**src/rtl/seq_divider.sv**
```systemverilog
// Iterative radix-2 restoring divider producing one quotient bit per clock, with valid/ready handshakes.
// Define DIV_SIGNED_EN to add two's-complement division selected per operation by signed_op.
module seq_divider #(
  parameter int WIDTH = 8
) (
  input  logic             clk,
  input  logic             rst_n,
  input  logic             in_valid,
  output logic             in_ready,
  input  logic [WIDTH-1:0] dividend,
  input  logic [WIDTH-1:0] divisor,
  input  logic             signed_op,
  output logic             out_valid,
  input  logic             out_ready,
  output logic [WIDTH-1:0] quotient,
  output logic [WIDTH-1:0] remainder,
  output logic             div_by_zero,
  output logic             busy
);

  localparam int CW = $clog2(WIDTH);

  typedef enum logic [1:0] {IDLE, CALC, DONE} state_t;

  state_t           state_q, state_d;
  logic [CW-1:0]    cnt_q, cnt_d;
  logic [WIDTH-1:0] part_q, part_d;
  logic [WIDTH-1:0] qsh_q, qsh_d;
  logic [WIDTH-1:0] dvsr_q, dvsr_d;
  logic [WIDTH-1:0] quo_q, quo_d;
  logic [WIDTH-1:0] rem_q, rem_d;
  logic             dbz_q, dbz_d;
  logic [WIDTH:0]   shifted, trial;
  logic             qbit;
  logic [WIDTH-1:0] op_a, op_b, fin_q, fin_r;

`ifdef DIV_SIGNED_EN
  logic neg_q_q, neg_q_d, neg_r_q, neg_r_d;
`else
  logic unused_signed_op;
  assign unused_signed_op = signed_op;
`endif

  always_ff @(posedge clk or negedge rst_n) begin
    if (!rst_n) begin
      state_q <= IDLE;
      cnt_q   <= '0;
      part_q  <= '0;
      qsh_q   <= '0;
      dvsr_q  <= '0;
      quo_q   <= '0;
      rem_q   <= '0;
      dbz_q   <= 1'b0;
`ifdef DIV_SIGNED_EN
      neg_q_q <= 1'b0;
      neg_r_q <= 1'b0;
`endif
    end else begin
      state_q <= state_d;
      cnt_q   <= cnt_d;
      part_q  <= part_d;
      qsh_q   <= qsh_d;
      dvsr_q  <= dvsr_d;
      quo_q   <= quo_d;
      rem_q   <= rem_d;
      dbz_q   <= dbz_d;
`ifdef DIV_SIGNED_EN
      neg_q_q <= neg_q_d;
      neg_r_q <= neg_r_d;
`endif
    end
  end

  // The dividend is shifted out of qsh_q from the top while quotient bits enter at the bottom.
  always_comb begin
    state_d = state_q;
    cnt_d   = cnt_q;
    part_d  = part_q;
    qsh_d   = qsh_q;
    dvsr_d  = dvsr_q;
    quo_d   = quo_q;
    rem_d   = rem_q;
    dbz_d   = dbz_q;
    op_a    = dividend;
    op_b    = divisor;
    shifted = {part_q, qsh_q[WIDTH-1]};
    trial   = shifted - {1'b0, dvsr_q};
    qbit    = ~trial[WIDTH];
    fin_q   = {qsh_q[WIDTH-2:0], qbit};
    fin_r   = qbit ? trial[WIDTH-1:0] : shifted[WIDTH-1:0];
`ifdef DIV_SIGNED_EN
    neg_q_d = neg_q_q;
    neg_r_d = neg_r_q;
    if (signed_op) begin
      if (dividend[WIDTH-1]) op_a = -dividend;
      if (divisor[WIDTH-1])  op_b = -divisor;
    end
`endif
    case (state_q)
      IDLE: begin
        if (in_valid) begin
          if (divisor == '0) begin
            state_d = DONE;
            quo_d   = '1;
            rem_d   = dividend;
            dbz_d   = 1'b1;
          end else begin
            state_d = CALC;
            cnt_d   = CW'(WIDTH - 1);
            part_d  = '0;
            qsh_d   = op_a;
            dvsr_d  = op_b;
`ifdef DIV_SIGNED_EN
            neg_q_d = signed_op && (dividend[WIDTH-1] ^ divisor[WIDTH-1]);
            neg_r_d = signed_op && dividend[WIDTH-1];
`endif
          end
        end
      end
      CALC: begin
        part_d = fin_r;
        qsh_d  = fin_q;
        cnt_d  = cnt_q - CW'(1);
        if (cnt_q == '0) begin
          state_d = DONE;
          dbz_d   = 1'b0;
          quo_d   = fin_q;
          rem_d   = fin_r;
`ifdef DIV_SIGNED_EN
          // MIN/-1 needs no special case: magnitude quotient MIN stays MIN unnegated.
          if (neg_q_q) quo_d = -fin_q;
          if (neg_r_q) rem_d = -fin_r;
`endif
        end
      end
      DONE: begin
        if (out_ready) state_d = IDLE;
      end
      default: state_d = IDLE;
    endcase
  end

  assign in_ready    = (state_q == IDLE);
  assign busy        = (state_q != IDLE);
  assign out_valid   = (state_q == DONE);
  assign quotient    = quo_q;
  assign remainder   = rem_q;
  assign div_by_zero = dbz_q;

endmodule

```
**config.mk**
```make
export PLATFORM = ihp-sg13g2
export DESIGN_NAME = seq_divider
export DESIGN_NICKNAME = d
export VERILOG_FILES = /design/src/rtl/seq_divider.sv
export SDC_FILE = /design/constraint.sdc
export NUM_CORES = 1
export LEC_CHECK = 0
export BUFFER_PORTS_ARGS = -buffer_cell sg13g2_buf_2
export CAP_MARGIN = 30
export CELL_PAD_IN_SITES_DETAIL_PLACEMENT = 1
export CELL_PAD_IN_SITES_GLOBAL_PLACEMENT = 1
export CORE_MARGIN = 24
export CORE_UTILIZATION = 25
export DETAILED_ROUTE_END_ITERATION = 6
export PLACE_DENSITY = 0.49
export SLEW_MARGIN = 20
export SYNTH_ARGS = -nofsm -noshare
export SYNTH_HDL_FRONTEND = slang
export SYNTH_SLANG_ARGS = --single-unit
```
**constraint.sdc**
```tcl
create_clock -name clk -period 1.8 [get_ports clk]
set_input_delay 0.18 -clock clk [delete_from_list [all_inputs] [get_ports clk]]
set_output_delay 0.18 -clock clk [all_outputs]
set_load 0.02 [all_outputs]
```
**ihp-sg13g2_excerpts/config.mk**
```make
# Some lines of ihp-sg13g2/config.mk
# The design's config.mk overrides what is set with ?=.
export DONT_USE_CELLS += \
sg13g2_lgcp_1 \
sg13g2_sighold \
sg13g2_slgcp_1 \
sg13g2_dfrbp_2
export MIN_ROUTING_LAYER    ?= Metal2
export MAX_ROUTING_LAYER    ?= Metal5
```
**ihp-sg13g2_excerpts/tech.lef**
```lef
# Some lines of ihp-sg13g2/lef/sg13g2_tech.lef
LAYER Metal1
  TYPE ROUTING ;
  DIRECTION HORIZONTAL ;
  PITCH 0.42 ;
  WIDTH 0.16 ;
END Metal1
LAYER Metal2
  TYPE ROUTING ;
  DIRECTION VERTICAL ;
  PITCH 0.48 ;
  WIDTH 0.20 ;
END Metal2
LAYER Metal3
  TYPE ROUTING ;
  DIRECTION HORIZONTAL ;
  PITCH 0.42 ;
  WIDTH 0.20 ;
END Metal3
LAYER Metal4
  TYPE ROUTING ;
  DIRECTION VERTICAL ;
  PITCH 0.48 ;
  WIDTH 0.20 ;
END Metal4
LAYER Metal5
  TYPE ROUTING ;
  DIRECTION HORIZONTAL ;
  PITCH 0.42 ;
  WIDTH 0.20 ;
END Metal5
# Some lines of ihp-sg13g2/lef/sg13g2_stdcell.lef
SITE CoreSite
  CLASS CORE ;
  SIZE 0.48 BY 3.78 ;
END CoreSite
```
**ihp-sg13g2_excerpts/setRC.tcl**
```tcl
# Some lines of ihp-sg13g2/setRC.tcl
# Resistance in kohm and capacitance in pF, per um of wire. Final timing uses extracted values instead.
set_layer_rc -layer Metal2 -resistance 2.53519E-03 -capacitance 1.69121E-04
set_layer_rc -layer Metal3 -resistance 1.54329E-03 -capacitance 1.82832E-04
set_layer_rc -layer Metal4 -resistance 6.31424E-04 -capacitance 1.66454E-04
set_layer_rc -layer Metal5 -resistance 6.84051E-04 -capacitance 8.57431E-05
set_wire_rc -signal -resistance 2.07259E-03 -capacitance 1.73072E-04
set_wire_rc -clock -resistance 2.48603E-03 -capacitance 1.44812E-04
```
**ihp-sg13g2_excerpts/cells.lib**
```liberty
/* An excerpt, not the whole library; the values are those that the flow read. It holds, for a
   selection of cell families, the type with the most total area after synthesis of the first run.
   Some cells of the worst setup path after synthesis of the first run are included. Some of that
   path's arcs have their delay table, with only the index points near the path's slews and loads.
   Of an arc's conditions, only those that set its delay on the path are kept. Further tables are
   examples, with their first few index points only. Other cells, attributes and tables are omitted.
   */
/* ihp-sg13g2/lib/sg13g2_stdcell_typ_1p20V_25C.lib */
library (sg13g2_stdcell_typ_1p20V_25C) {
  delay_model : table_lookup;
  capacitive_load_unit (1,pf);
  leakage_power_unit : "1pW";
  time_unit : "1ns";
  voltage_unit : "1V";
  input_threshold_pct_fall : 50;
  input_threshold_pct_rise : 50;
  nom_temperature : 25;
  nom_voltage : 1.2;
  output_threshold_pct_fall : 50;
  output_threshold_pct_rise : 50;
  slew_lower_threshold_pct_fall : 20;
  slew_lower_threshold_pct_rise : 20;
  slew_upper_threshold_pct_fall : 80;
  slew_upper_threshold_pct_rise : 80;
  operating_conditions (sg13g2_stdcell_typ_1p20V_25C) {
    process : 1;
    temperature : 25;
    voltage : 1.2;
  }
  lu_table_template (TIMING_DELAY_7x7ds1) {
    variable_1 : input_net_transition;
    variable_2 : total_output_net_capacitance;
  }
  power_lut_template (passive_POWER_7x1ds1) {
    variable_1 : input_transition_time;
  }
  cell (sg13g2_a21oi_1) {
    area : 9.072;
    cell_leakage_power : 114.477;
    pin (Y) {
      direction : "output";
      function : "!((A1*A2)+B1)";
    }
    pin (A1) {
      direction : "input";
      capacitance : 0.00301392;
    }
    pin (A2) {
      direction : "input";
      capacitance : 0.00304949;
    }
    pin (B1) {
      direction : "input";
      capacitance : 0.00287829;
    }
  }
  cell (sg13g2_dfrbpq_1) {
    area : 48.9888;
    cell_leakage_power : 510.516;
    pin (Q) {
      direction : "output";
      function : "IQ";
      timing () {
        related_pin : "CLK";
        timing_sense : non_unate;
        timing_type : rising_edge;
        cell_fall (TIMING_DELAY_7x7ds1) {
          index_1 ("0.0186, 0.0966");
          index_2 ("0.001, 0.0234, 0.039");
          values ( \
            "0.154285, 0.209118, 0.243731", \
            "0.191894, 0.246853, 0.281603" \
          );
        }
      }
    }
    pin (CLK) {
      direction : "input";
      capacitance : 0.00276968;
      internal_power () {
        rise_power (passive_POWER_7x1ds1) {
          index_1 ("0.0186, 0.0966, 0.174");
          values ( \
            "0.0110468, 0.0106605, 0.0106869" \
          );
        }
      }
    }
    pin (D) {
      direction : "input";
      capacitance : 0.00141962;
    }
    pin (RESET_B) {
      direction : "input";
      capacitance : 0.00508666;
    }
    ff (IQ,IQN) {
      clear : "RESET_B'";
      clocked_on : "CLK";
      next_state : "D";
    }
  }
  cell (sg13g2_mux2_1) {
    area : 18.144;
    cell_leakage_power : 246.339;
    pin (X) {
      direction : "output";
      function : "(!S*A0)+(S*A1)";
      timing () {
        related_pin : "S";
        timing_sense : positive_unate;
        timing_type : combinational;
        when : "(!A0 * A1)";
        cell_fall (TIMING_DELAY_7x7ds1) {
          index_1 ("0.0186, 0.0966, 0.174");
          index_2 ("0.001, 0.0234");
          values ( \
            "0.108231, 0.174103", \
            "0.13872, 0.20482", \
            "0.160688, 0.228133" \
          );
        }
      }
    }
    pin (A0) {
      direction : "input";
      capacitance : 0.00278055;
    }
    pin (A1) {
      direction : "input";
      capacitance : 0.00288461;
    }
    pin (S) {
      direction : "input";
      capacitance : 0.00505031;
    }
  }
  cell (sg13g2_nand2_1) {
    area : 7.2576;
    cell_leakage_power : 81.2456;
    pin (Y) {
      direction : "output";
      function : "!(A*B)";
    }
    pin (A) {
      direction : "input";
      capacitance : 0.00288593;
    }
    pin (B) {
      direction : "input";
      capacitance : 0.00297812;
    }
  }
  cell (sg13g2_nor2b_1) {
    area : 9.072;
    pin (Y) {
      direction : "output";
      function : "!(A+!B_N)";
      timing () {
        related_pin : "A";
        timing_sense : negative_unate;
        timing_type : combinational;
        cell_fall (TIMING_DELAY_7x7ds1) {
          index_1 ("0.0966, 0.174, 0.3294");
          index_2 ("0.001, 0.0234");
          values ( \
            "0.0430792, 0.119788", \
            "0.0544813, 0.15415", \
            "0.0687593, 0.205549" \
          );
        }
      }
    }
    pin (A) {
      direction : "input";
      capacitance : 0.00292348;
    }
    pin (B_N) {
      direction : "input";
      capacitance : 0.00226593;
    }
  }
  cell (sg13g2_o21ai_1) {
    area : 9.072;
    cell_leakage_power : 126.64;
    pin (Y) {
      direction : "output";
      function : "!((A1+A2)*B1)";
      timing () {
        related_pin : "A1";
        timing_sense : negative_unate;
        timing_type : combinational;
        cell_rise (TIMING_DELAY_7x7ds1) {
          index_1 ("0.0186, 0.0966");
          index_2 ("0.001, 0.0234, 0.039");
          values ( \
            "0.0668415, 0.223627, 0.330984", \
            "0.0953483, 0.256032, 0.363672" \
          );
        }
      }
    }
    pin (A1) {
      direction : "input";
      capacitance : 0.00337155;
    }
    pin (A2) {
      direction : "input";
      capacitance : 0.0033406;
    }
    pin (B1) {
      direction : "input";
      capacitance : 0.00320963;
    }
  }
  cell (sg13g2_or2_2) {
    area : 10.8864;
    pin (X) {
      direction : "output";
      function : "(A+B)";
      timing () {
        related_pin : "A";
        timing_sense : positive_unate;
        timing_type : combinational;
        cell_fall (TIMING_DELAY_7x7ds1) {
          index_1 ("0.0186, 0.0966");
          index_2 ("0.001, 0.0468, 0.078");
          values ( \
            "0.120569, 0.199018, 0.236608", \
            "0.151225, 0.230196, 0.268125" \
          );
        }
      }
    }
    pin (A) {
      direction : "input";
      capacitance : 0.00245609;
    }
    pin (B) {
      direction : "input";
      capacitance : 0.00228363;
    }
  }
  cell (sg13g2_xor2_1) {
    area : 14.5152;
    pin (X) {
      direction : "output";
      function : "(A^B)";
      timing () {
        related_pin : "A";
        timing_sense : positive_unate;
        timing_type : combinational;
        when : "!B";
        cell_fall (TIMING_DELAY_7x7ds1) {
          index_1 ("0.0186, 0.0966, 0.174");
          index_2 ("0.001, 0.0234");
          values ( \
            "0.0876569, 0.14919", \
            "0.116582, 0.179129", \
            "0.136023, 0.200303" \
          );
        }
      }
    }
    pin (A) {
      direction : "input";
      capacitance : 0.00574527;
    }
    pin (B) {
      direction : "input";
      capacitance : 0.00513561;
    }
  }
}
```
== Use of the excerpt's cells after synthesis of the first run ==
{| class="wikitable"
|+ Cells by type
! cell !! number !! area (um2)
|-
| dfrbpq_1 || 46 || 2253.5
|-
| o21ai_1 || 37 || 335.7
|-
| nand2_1 || 28 || 203.2
|-
| mux2_1 || 10 || 181.4
|-
| a21oi_1 || 18 || 163.3
|-
| nor2b_1 || 7 || 63.5
|-
| xor2_1 || 4 || 58.1
|-
| or2_2 || 1 || 10.9
|-
| types not in the excerpt (21) || 117 || 1097.2
|-
| all cells || 268 || 4366.8
|}

== Cell delays on the worst setup path before layout of the first run ==
Ideal clock, no wire load.

* Path type: reg2reg
* Clock arrival at the launching flip-flop: 0.0000 ns

{| class="wikitable"
|+ Arcs
! cell !! pins !! edges !! slew at the input (ns) !! load (pF) !! arc delay (ns)
|-
| dfrbpq_1 || CLK to Q || rise to fall || 0.0000 || 0.0174 || 0.1854
|-
| xor2_1 || A to X || fall to fall || 0.0614 || 0.0115 || 0.1326
|-
| nor4_2 || A to Y || fall to rise || 0.0916 || 0.0151 || 0.2198
|-
| nor2b_1 || A to Y || rise to fall || 0.1892 || 0.0033 || 0.0664
|-
| o21ai_1 || A1 to Y || fall to rise || 0.0474 || 0.0031 || 0.0922
|-
| nand4_1 || B to Y || rise to fall || 0.0719 || 0.0036 || 0.1096
|-
| buf_4 || A to X || fall to fall || 0.0824 || 0.0208 || 0.1069
|-
| or2_2 || A to X || fall to fall || 0.0327 || 0.0111 || 0.1435
|-
| mux2_1 || S to X || fall to fall || 0.0452 || 0.0064 || 0.1346
|-
| o21ai_1 || A1 to Y || fall to rise || 0.0453 || 0.0014 || 0.0795
|}

* Arrival time: 1.2705 ns
* Required time: 1.6718 ns
* Setup slack: 0.4013 ns

==> metrics.cfg, run 1 <==
[logic_synthesis]
synth.area.top_cells=dfrbpq_1, o21ai_1, nand2_1, mux2_1, a21oi_1
synth_commonest_cells=dfrbpq_1, o21ai_1, inv_1, nand2_1, a21oi_1
synthCells=268
muxShareOfSynthArea=0.0461
synth-main-ff-cell=dfrbpq_1
synth_fp_nets=289
yosysUniqueCellTypes=29
synth.avg_cell_area_um2=16.3
netlist.area_leader.share=0.516
yosysSeqAreaShare=0.516
synthesis.area_mm2=0.00437
ys_ff_latch=46
synth_comb_area_leader=compound AO/OA/AOI/OAI gates
yosys_warnings=1
synthSimpleGateAreaFrac=0.161
synth_compound_area_frac=0.169
synth_top_cell_by_area=dfrbpq_1
synth_xor_area_frac=0.0499
synth.most_common_cell=dfrbpq_1

[clock_tree]
postCtsHoldBufs=0
clockBufferDepth=2
clock-root-buffer=buf_4
cts_buffers=9
cts_tree=done
cts.clk_slew.worst_paths_ps=50
cts.sinks=46
h-tree-depth=3
clk_latency_ps=230

[drt]
vias_per_cell=6.06
drt-initial-drc-count=69
ant_nets=0
wirelength_um=9690
vias=2043
drcViolationCount=0
drt-pass1-iter-count=4
wl_per_cell_um=28.8

[global_routing]
antenna_found_initial=0
grt_pass1_vias=2319
grt_pass1_wl_um=15200
gr-usage-all-layers=0.0412
grt_overflow=0
grt_max_degree=9

[final_layout]
area_delta_synth_final_pct=14.6
nNetsFinal=358
diodes=0
final_util=0.295
drive_gt1_frac=0.178
final_area_mm2=0.00500

[worst_hold_path]
worstHoldPathType=in -> reg

[run_status]
status=finished clean

[sta]
min_period_ps=1620
whs_ps=138
tns_ps=0
hold_violations=0
drv_fanout=0
maxSlewViolCount=0
skew_ps=7.52
fin_crit_sh=0.902
tightest_slew_ps=279
max_freq_ghz=0.616
max-slew-margin-rel=0.889
setup_viol_count_final=0

[worst_setup_path]
crit_required_ps=1900
critPathSlowestCell=or3_1
worstPathArrival_ps=1720
criticalPathCategory=reg -> reg
slowest_delay_ps=250
path_buf_inv=0
crit_family=simple AND/OR/NAND/NOR gates
r2r_slack_ps=180
start_kind=flip-flop
end_kind=flip-flop
critical_path.max_fanout=7
cp_cell_sequence=nand2b_2 > a221oi_1 > a21o_2 > a21oi_1 > or3_1 > or2_2 > mux2_1 > o21ai_1

[job]
drv_cap=0

[pwr]
max-vdd-ir-drop_mv=19.2
finalPower_mw=4.33
power_density_mw_per_mm2=865
p_leak_nw=739

[die]
die_area_mm2=0.0325
fp.coreArea_mm2=0.0170
num_io_pins=41
tapCellCount=0
chipHeight_um=180
start_util=0.257
rows=34
die_w_um=180

[placed_design]
dpl_cell_area_mm2=0.00483
dpl.hpwl_um=7830
portBuffers=39
routabilityCongestion=0.476

==> worst min-delay path: cells and delay by family <==
family / cells / cell delay, ps
and+or+nand+nor: 2 / 100
buffers and inverters: 1 / 50
==> state kept, by name (all words and copies together), names as in the netlist <==
signal,flops
state_q,2
div_by_zero,1
part_q,8
remainder,8
dvsr_q,8
qsh_q,8
quotient,8
cnt_q,3
==> area by class of cell <==
cell class              instances  area, µm²
repair buffers                 70        595
clock inverters                 2       10.9
fillers                      1259      12000
multi-input cells             182       1860
clock buffers                   9        131
flip-flops and latches         46       2260
inverters                      28        152
==> metrics by stage <==
stage,setup WS [ps],std cells
after floorplan,401,268
after detailed placement,93.8,322
after global placement,120,322
after CTS,51.2,333
final,177,337
after global routing,-0.0473,337
==> what timing repair did <==
item / CTS / global route
resized for setup: 0 / 2
endpoints found under the setup margin: 0 / 14
setup buffers: 0 / 4
==> placed cells by master, fill, tap and decap left out, drive strengths merged <==
cell	count
nor2	9
nor2b	7
dfrbpq	46
and2	2
nand4	3
o21ai	37
nand2	28
xor2	4
nor3	10
nand2b	9
or2	3
inv	30
a22oi	13
xnor2	11
or3	1
nand3	5
and3	1
buf	79
nor4	3
a221oi	3
a21oi	18
mux2	11
a21o	4
==> path summary, 6_finish.rpt <==
kind                                          start                  endpoint  depth (start not counted)
max in group asynchronous                     rst_n     part_q[0]$_DFFE_PN0P_                          3
setup / recovery               qsh_q[7]$_DFFE_PN0P_     part_q[6]$_DFFE_PN0P_                          8
setup reg to reg               qsh_q[7]$_DFFE_PN0P_     part_q[6]$_DFFE_PN0P_                          8
hold reg to reg            remainder[7]$_DFFE_PN0P_  remainder[7]$_DFFE_PN0P_                          2
min in group asynchronous                     rst_n      qsh_q[1]$_DFFE_PN0P_                          1
hold / removal                            out_ready    state_q[1]$_DFFE_PN0P_                          3
==> logic make-up after synthesis <==
family	Yosys count
DFF	46
buffers and inverters	40
xor gates and xnor gates	15
and+or+nand+nor	81
muxes	11
AOI/OAI and AO/OA	75
==> power by group <==
group	switching (mW)	total, mW	internal, mW
logic	0.937	1.66	0.725
clock network	0.234	0.422	0.187
registers	0.239	2.24	2.01
==> per-layer routing <==
| layer | routed length [µm] | up-vias | track usage |
|---|---|---|---|
| Metal2 | 5140 | 943 | 0.0966 |
| Metal4 | 13 | 0 | 0 |
| Metal3 | 4540 | 8 | 0.0707 |
| Metal1 | - | 1092 | - |
| Metal5 | 0 | - | 0 |
No activity file was read; power rests on OpenSTA's default activity.
==> run 2, diff against run 1 <==
Settings changed: ABC_AREA set to 1.
==> run 2 against run 1 <==
  * First-iteration DRC count decreased by 19%
  * Non-clock buffer count increased by 8
  * Cell count increased by 3.6%
  * Sequential cell count unchanged
  * Register-to-register slack got worse by 20 ps
  * Hold slack got worse by 58 ps
  * Sequential share of layout area increased by 0.30 points
  * Clock-buffer cell count unchanged
==> metrics.cfg, run 2 <==
[worst_setup_path]
cp-endpoint=remainder[4]$_DFFE_PN0P_
r2r_slack_ps=160
critical_path.max_fanout=7
start_kind=flip-flop
criticalPathCategory=reg -> reg
r2r_end=remainder[4]$_DFFE_PN0P_
worstPathArrival_ps=1760
cp_cell_sequence=inv_4 > nor2_2 > o21ai_1 > nand2_1 > nand2_2 > nand2_2 > nand2_2 > nand2_2 > nand2_2 > nand2_2 > nand2_2 > nand2_2 > nand2_2 > nand2_2 > nand2_2 > xnor2_1 > nor2_2 > buf_8 > nand2_1 > nand3_1 > nor2b_1
r2r_cells=21
end_kind=flip-flop
critPathSlowestCell=dfrbpq_2
worst-path-stages=21
worstSetupStartpoint=dvsr_q[0]$_DFFE_PN0P_
crit_family=simple AND/OR/NAND/NOR gates
r2r_start=dvsr_q[0]$_DFFE_PN0P_
slowest_delay_ps=200
crit_required_ps=1910
cpMostUsedCell=nand2_2
path_buf_inv=2

[clock_tree]
cts.sinks=46
cts_tree=done
clockBufferDepth=2
clk_latency_ps=230
clock-root-buffer=buf_4
h-tree-depth=3
cts.clk_slew.worst_paths_ps=50
cts_buffers=9
postCtsHoldBufs=0

[sta]
whs_ps=80.1
min_period_ps=1640
maxSlewViolCount=0
max_freq_ghz=0.608
max-slew-margin-rel=0.837
setup_slack_ps=156
tns_ps=0
setup_viol_count_final=0
skew_ps=4.58
drv_fanout=0
hold_violations=0
fin_crit_sh=0.913
rsz0062_at_grt=true
tightest_slew_ps=409

[logic_synthesis]
ys_ff_latch=46
synth_fp_nets=288
synth_commonest_cells=dfrbpq_1, nor2_1, nand2_1
synthesis.area_mm2=0.00417
netlist.area_leader.share=0.540
yosysSeqAreaShare=0.540
synthCells=267
yosys_warnings=1
synth.most_common_cell=dfrbpq_1
synth.avg_cell_area_um2=15.6
synth-main-ff-cell=dfrbpq_1
yosysUniqueCellTypes=19
synth.area.top_cells=dfrbpq_1, nor2_1, a21oi_1, nand2_1, nand3_1
synth_top_cell_by_area=dfrbpq_1

[global_routing]
gr-usage-all-layers=0.0409
grt_max_degree=9
antenna_found_initial=0
grt_pass1_vias=2110
grt_overflow=0
grt_pass1_wl_um=14000

[drt]
dr_wl_metal4_um=11
drcViolationCount=0
metal3_length_um=3990
drt-pass1-iter-count=4
vias_per_cell=5.51
drt-initial-drc-count=56
ant_nets=0
vias=1924
wirelength_um=9090
wl_per_cell_um=26.0
highest_layer=Metal4
metal2Wirelength_um=5080

[placed_design]
dpl.hpwl_um=7120
routabilityCongestion=0.478
dpl_cell_area_mm2=0.00467
portBuffers=39
post-place-ws_ps=9.43

[final_layout]
diodes=0
nNetsFinal=370
drive_gt1_frac=0.235
layout_commonest_cell=dfrbpq_1
layout.cells.most_common_list=dfrbpq_1, buf_2, nor2_1, buf_1, inv_1
area_delta_synth_final_pct=19.2
final_area_mm2=0.00498

[pwr]
max-vdd-ir-drop_mv=10.9
p_leak_nw=686
finalPower_mw=4.43
power_density_mw_per_mm2=890

[die]
fp.coreArea_mm2=0.0161
num_io_pins=41
tapCellCount=0
rows=33
start_util=0.259
die_w_um=177
die_area_mm2=0.0314
chipHeight_um=177

[job]
drv_cap=0

[worst_hold_path]
worstHoldPathType=in -> reg

[run_status]
status=finished clean

-- run 2: changes by cell type after synthesis, moves of 4 or more --
| cell | before | now |
|---|---|---|
| o21ai_1 | 37 | 10 |
| nor2_1 | 9 | 35 |
| nand2_2 | 0 | 13 |
| nand3_1 | 5 | 18 |
| a21oi_1 | 18 | 27 |
| nor3_1 | 10 | 1 |
| mux2_1 | 10 | 4 |
| a22oi_1 | 13 | 8 |
| nor2b_1 | 7 | 12 |
| nand2b_1 | 8 | 4 |
-- run 2: cells by family after synthesis --
group,after synthesis,synth area share
xor+xnor,14,0.0487
mux,4,0.0174
buf+inv,39,0.0552
flops,46,0.540
compound gates,45,0.101
simple gates,119,0.238
-- run 2: cell type report --
type / count / area, µm²
clock inverters: 2 / 10.9
flip-flops and latches: 46 / 2260
repair buffers: 78 / 677
multi-input cells: 182 / 1720
fillers: 1204 / 11100
clock buffers: 9 / 131
inverters: 32 / 183
-- run 2: worst min path at each step --
stage | end | cells past startpoint | slack (ps) | startpoint
3_3_place_gp | quotient[1]$_DFFE_PN0P_ | 2 | 280 | quotient[1]$_DFFE_PN0P_
6_report | state_q[1]$_DFFE_PN0P_ | 2 | 80 | out_ready
2_1_floorplan | state_q[1]$_DFFE_PN0P_ | 1 | 260 | out_ready
4_1_cts | state_q[1]$_DFFE_PN0P_ | 2 | 60 | out_ready
3_5_place_dp | quotient[1]$_DFFE_PN0P_ | 2 | 280 | quotient[1]$_DFFE_PN0P_
5_1_grt | state_q[1]$_DFFE_PN0P_ | 2 | 50 | out_ready
-- run 2: worst reg2reg max path: cells and delay by family, from the launching register on --
| kind | cells | stage delay [ps] |
|---|---|---|
| flip-flops | 1 | 200 |
| buffers and inverters | 2 | 140 |
| XOR/XNOR | 1 | 110 |
| AO/OA/AOI/OAI | 1 | 90 |
| AND/OR/NAND/NOR | 17 | 990 |
-- run 2: report_power, final --
part           total (mW)  switching (mW)  internal (mW)
Sequential           2.21           0.187           2.02
Combinational        1.80            1.04          0.757
Clock               0.420           0.232          0.187
Total                4.43            1.46           2.97
-- run 2: metal layers --
layer,GRT usage,vias to the layer above
Metal2,0.0977,863
Metal3,0.0688,3
Metal4,0,0
Metal5,0,-
Metal1,-,1058
-- run 2: repair_timing --
item,CTS,global route
pin swaps,1,7
setup endpoints to repair,1,17
resized for setup,0,10
setup buffers,1,13
-- run 2: stage by stage --
stage | std cells | util
after global placement | 324 | 0.290
final | 349 | 0.309
after detailed placement | 324 | 0.290
after CTS | 336 | 0.300
after global routing | 349 | 0.309
after floorplan | 267 | -
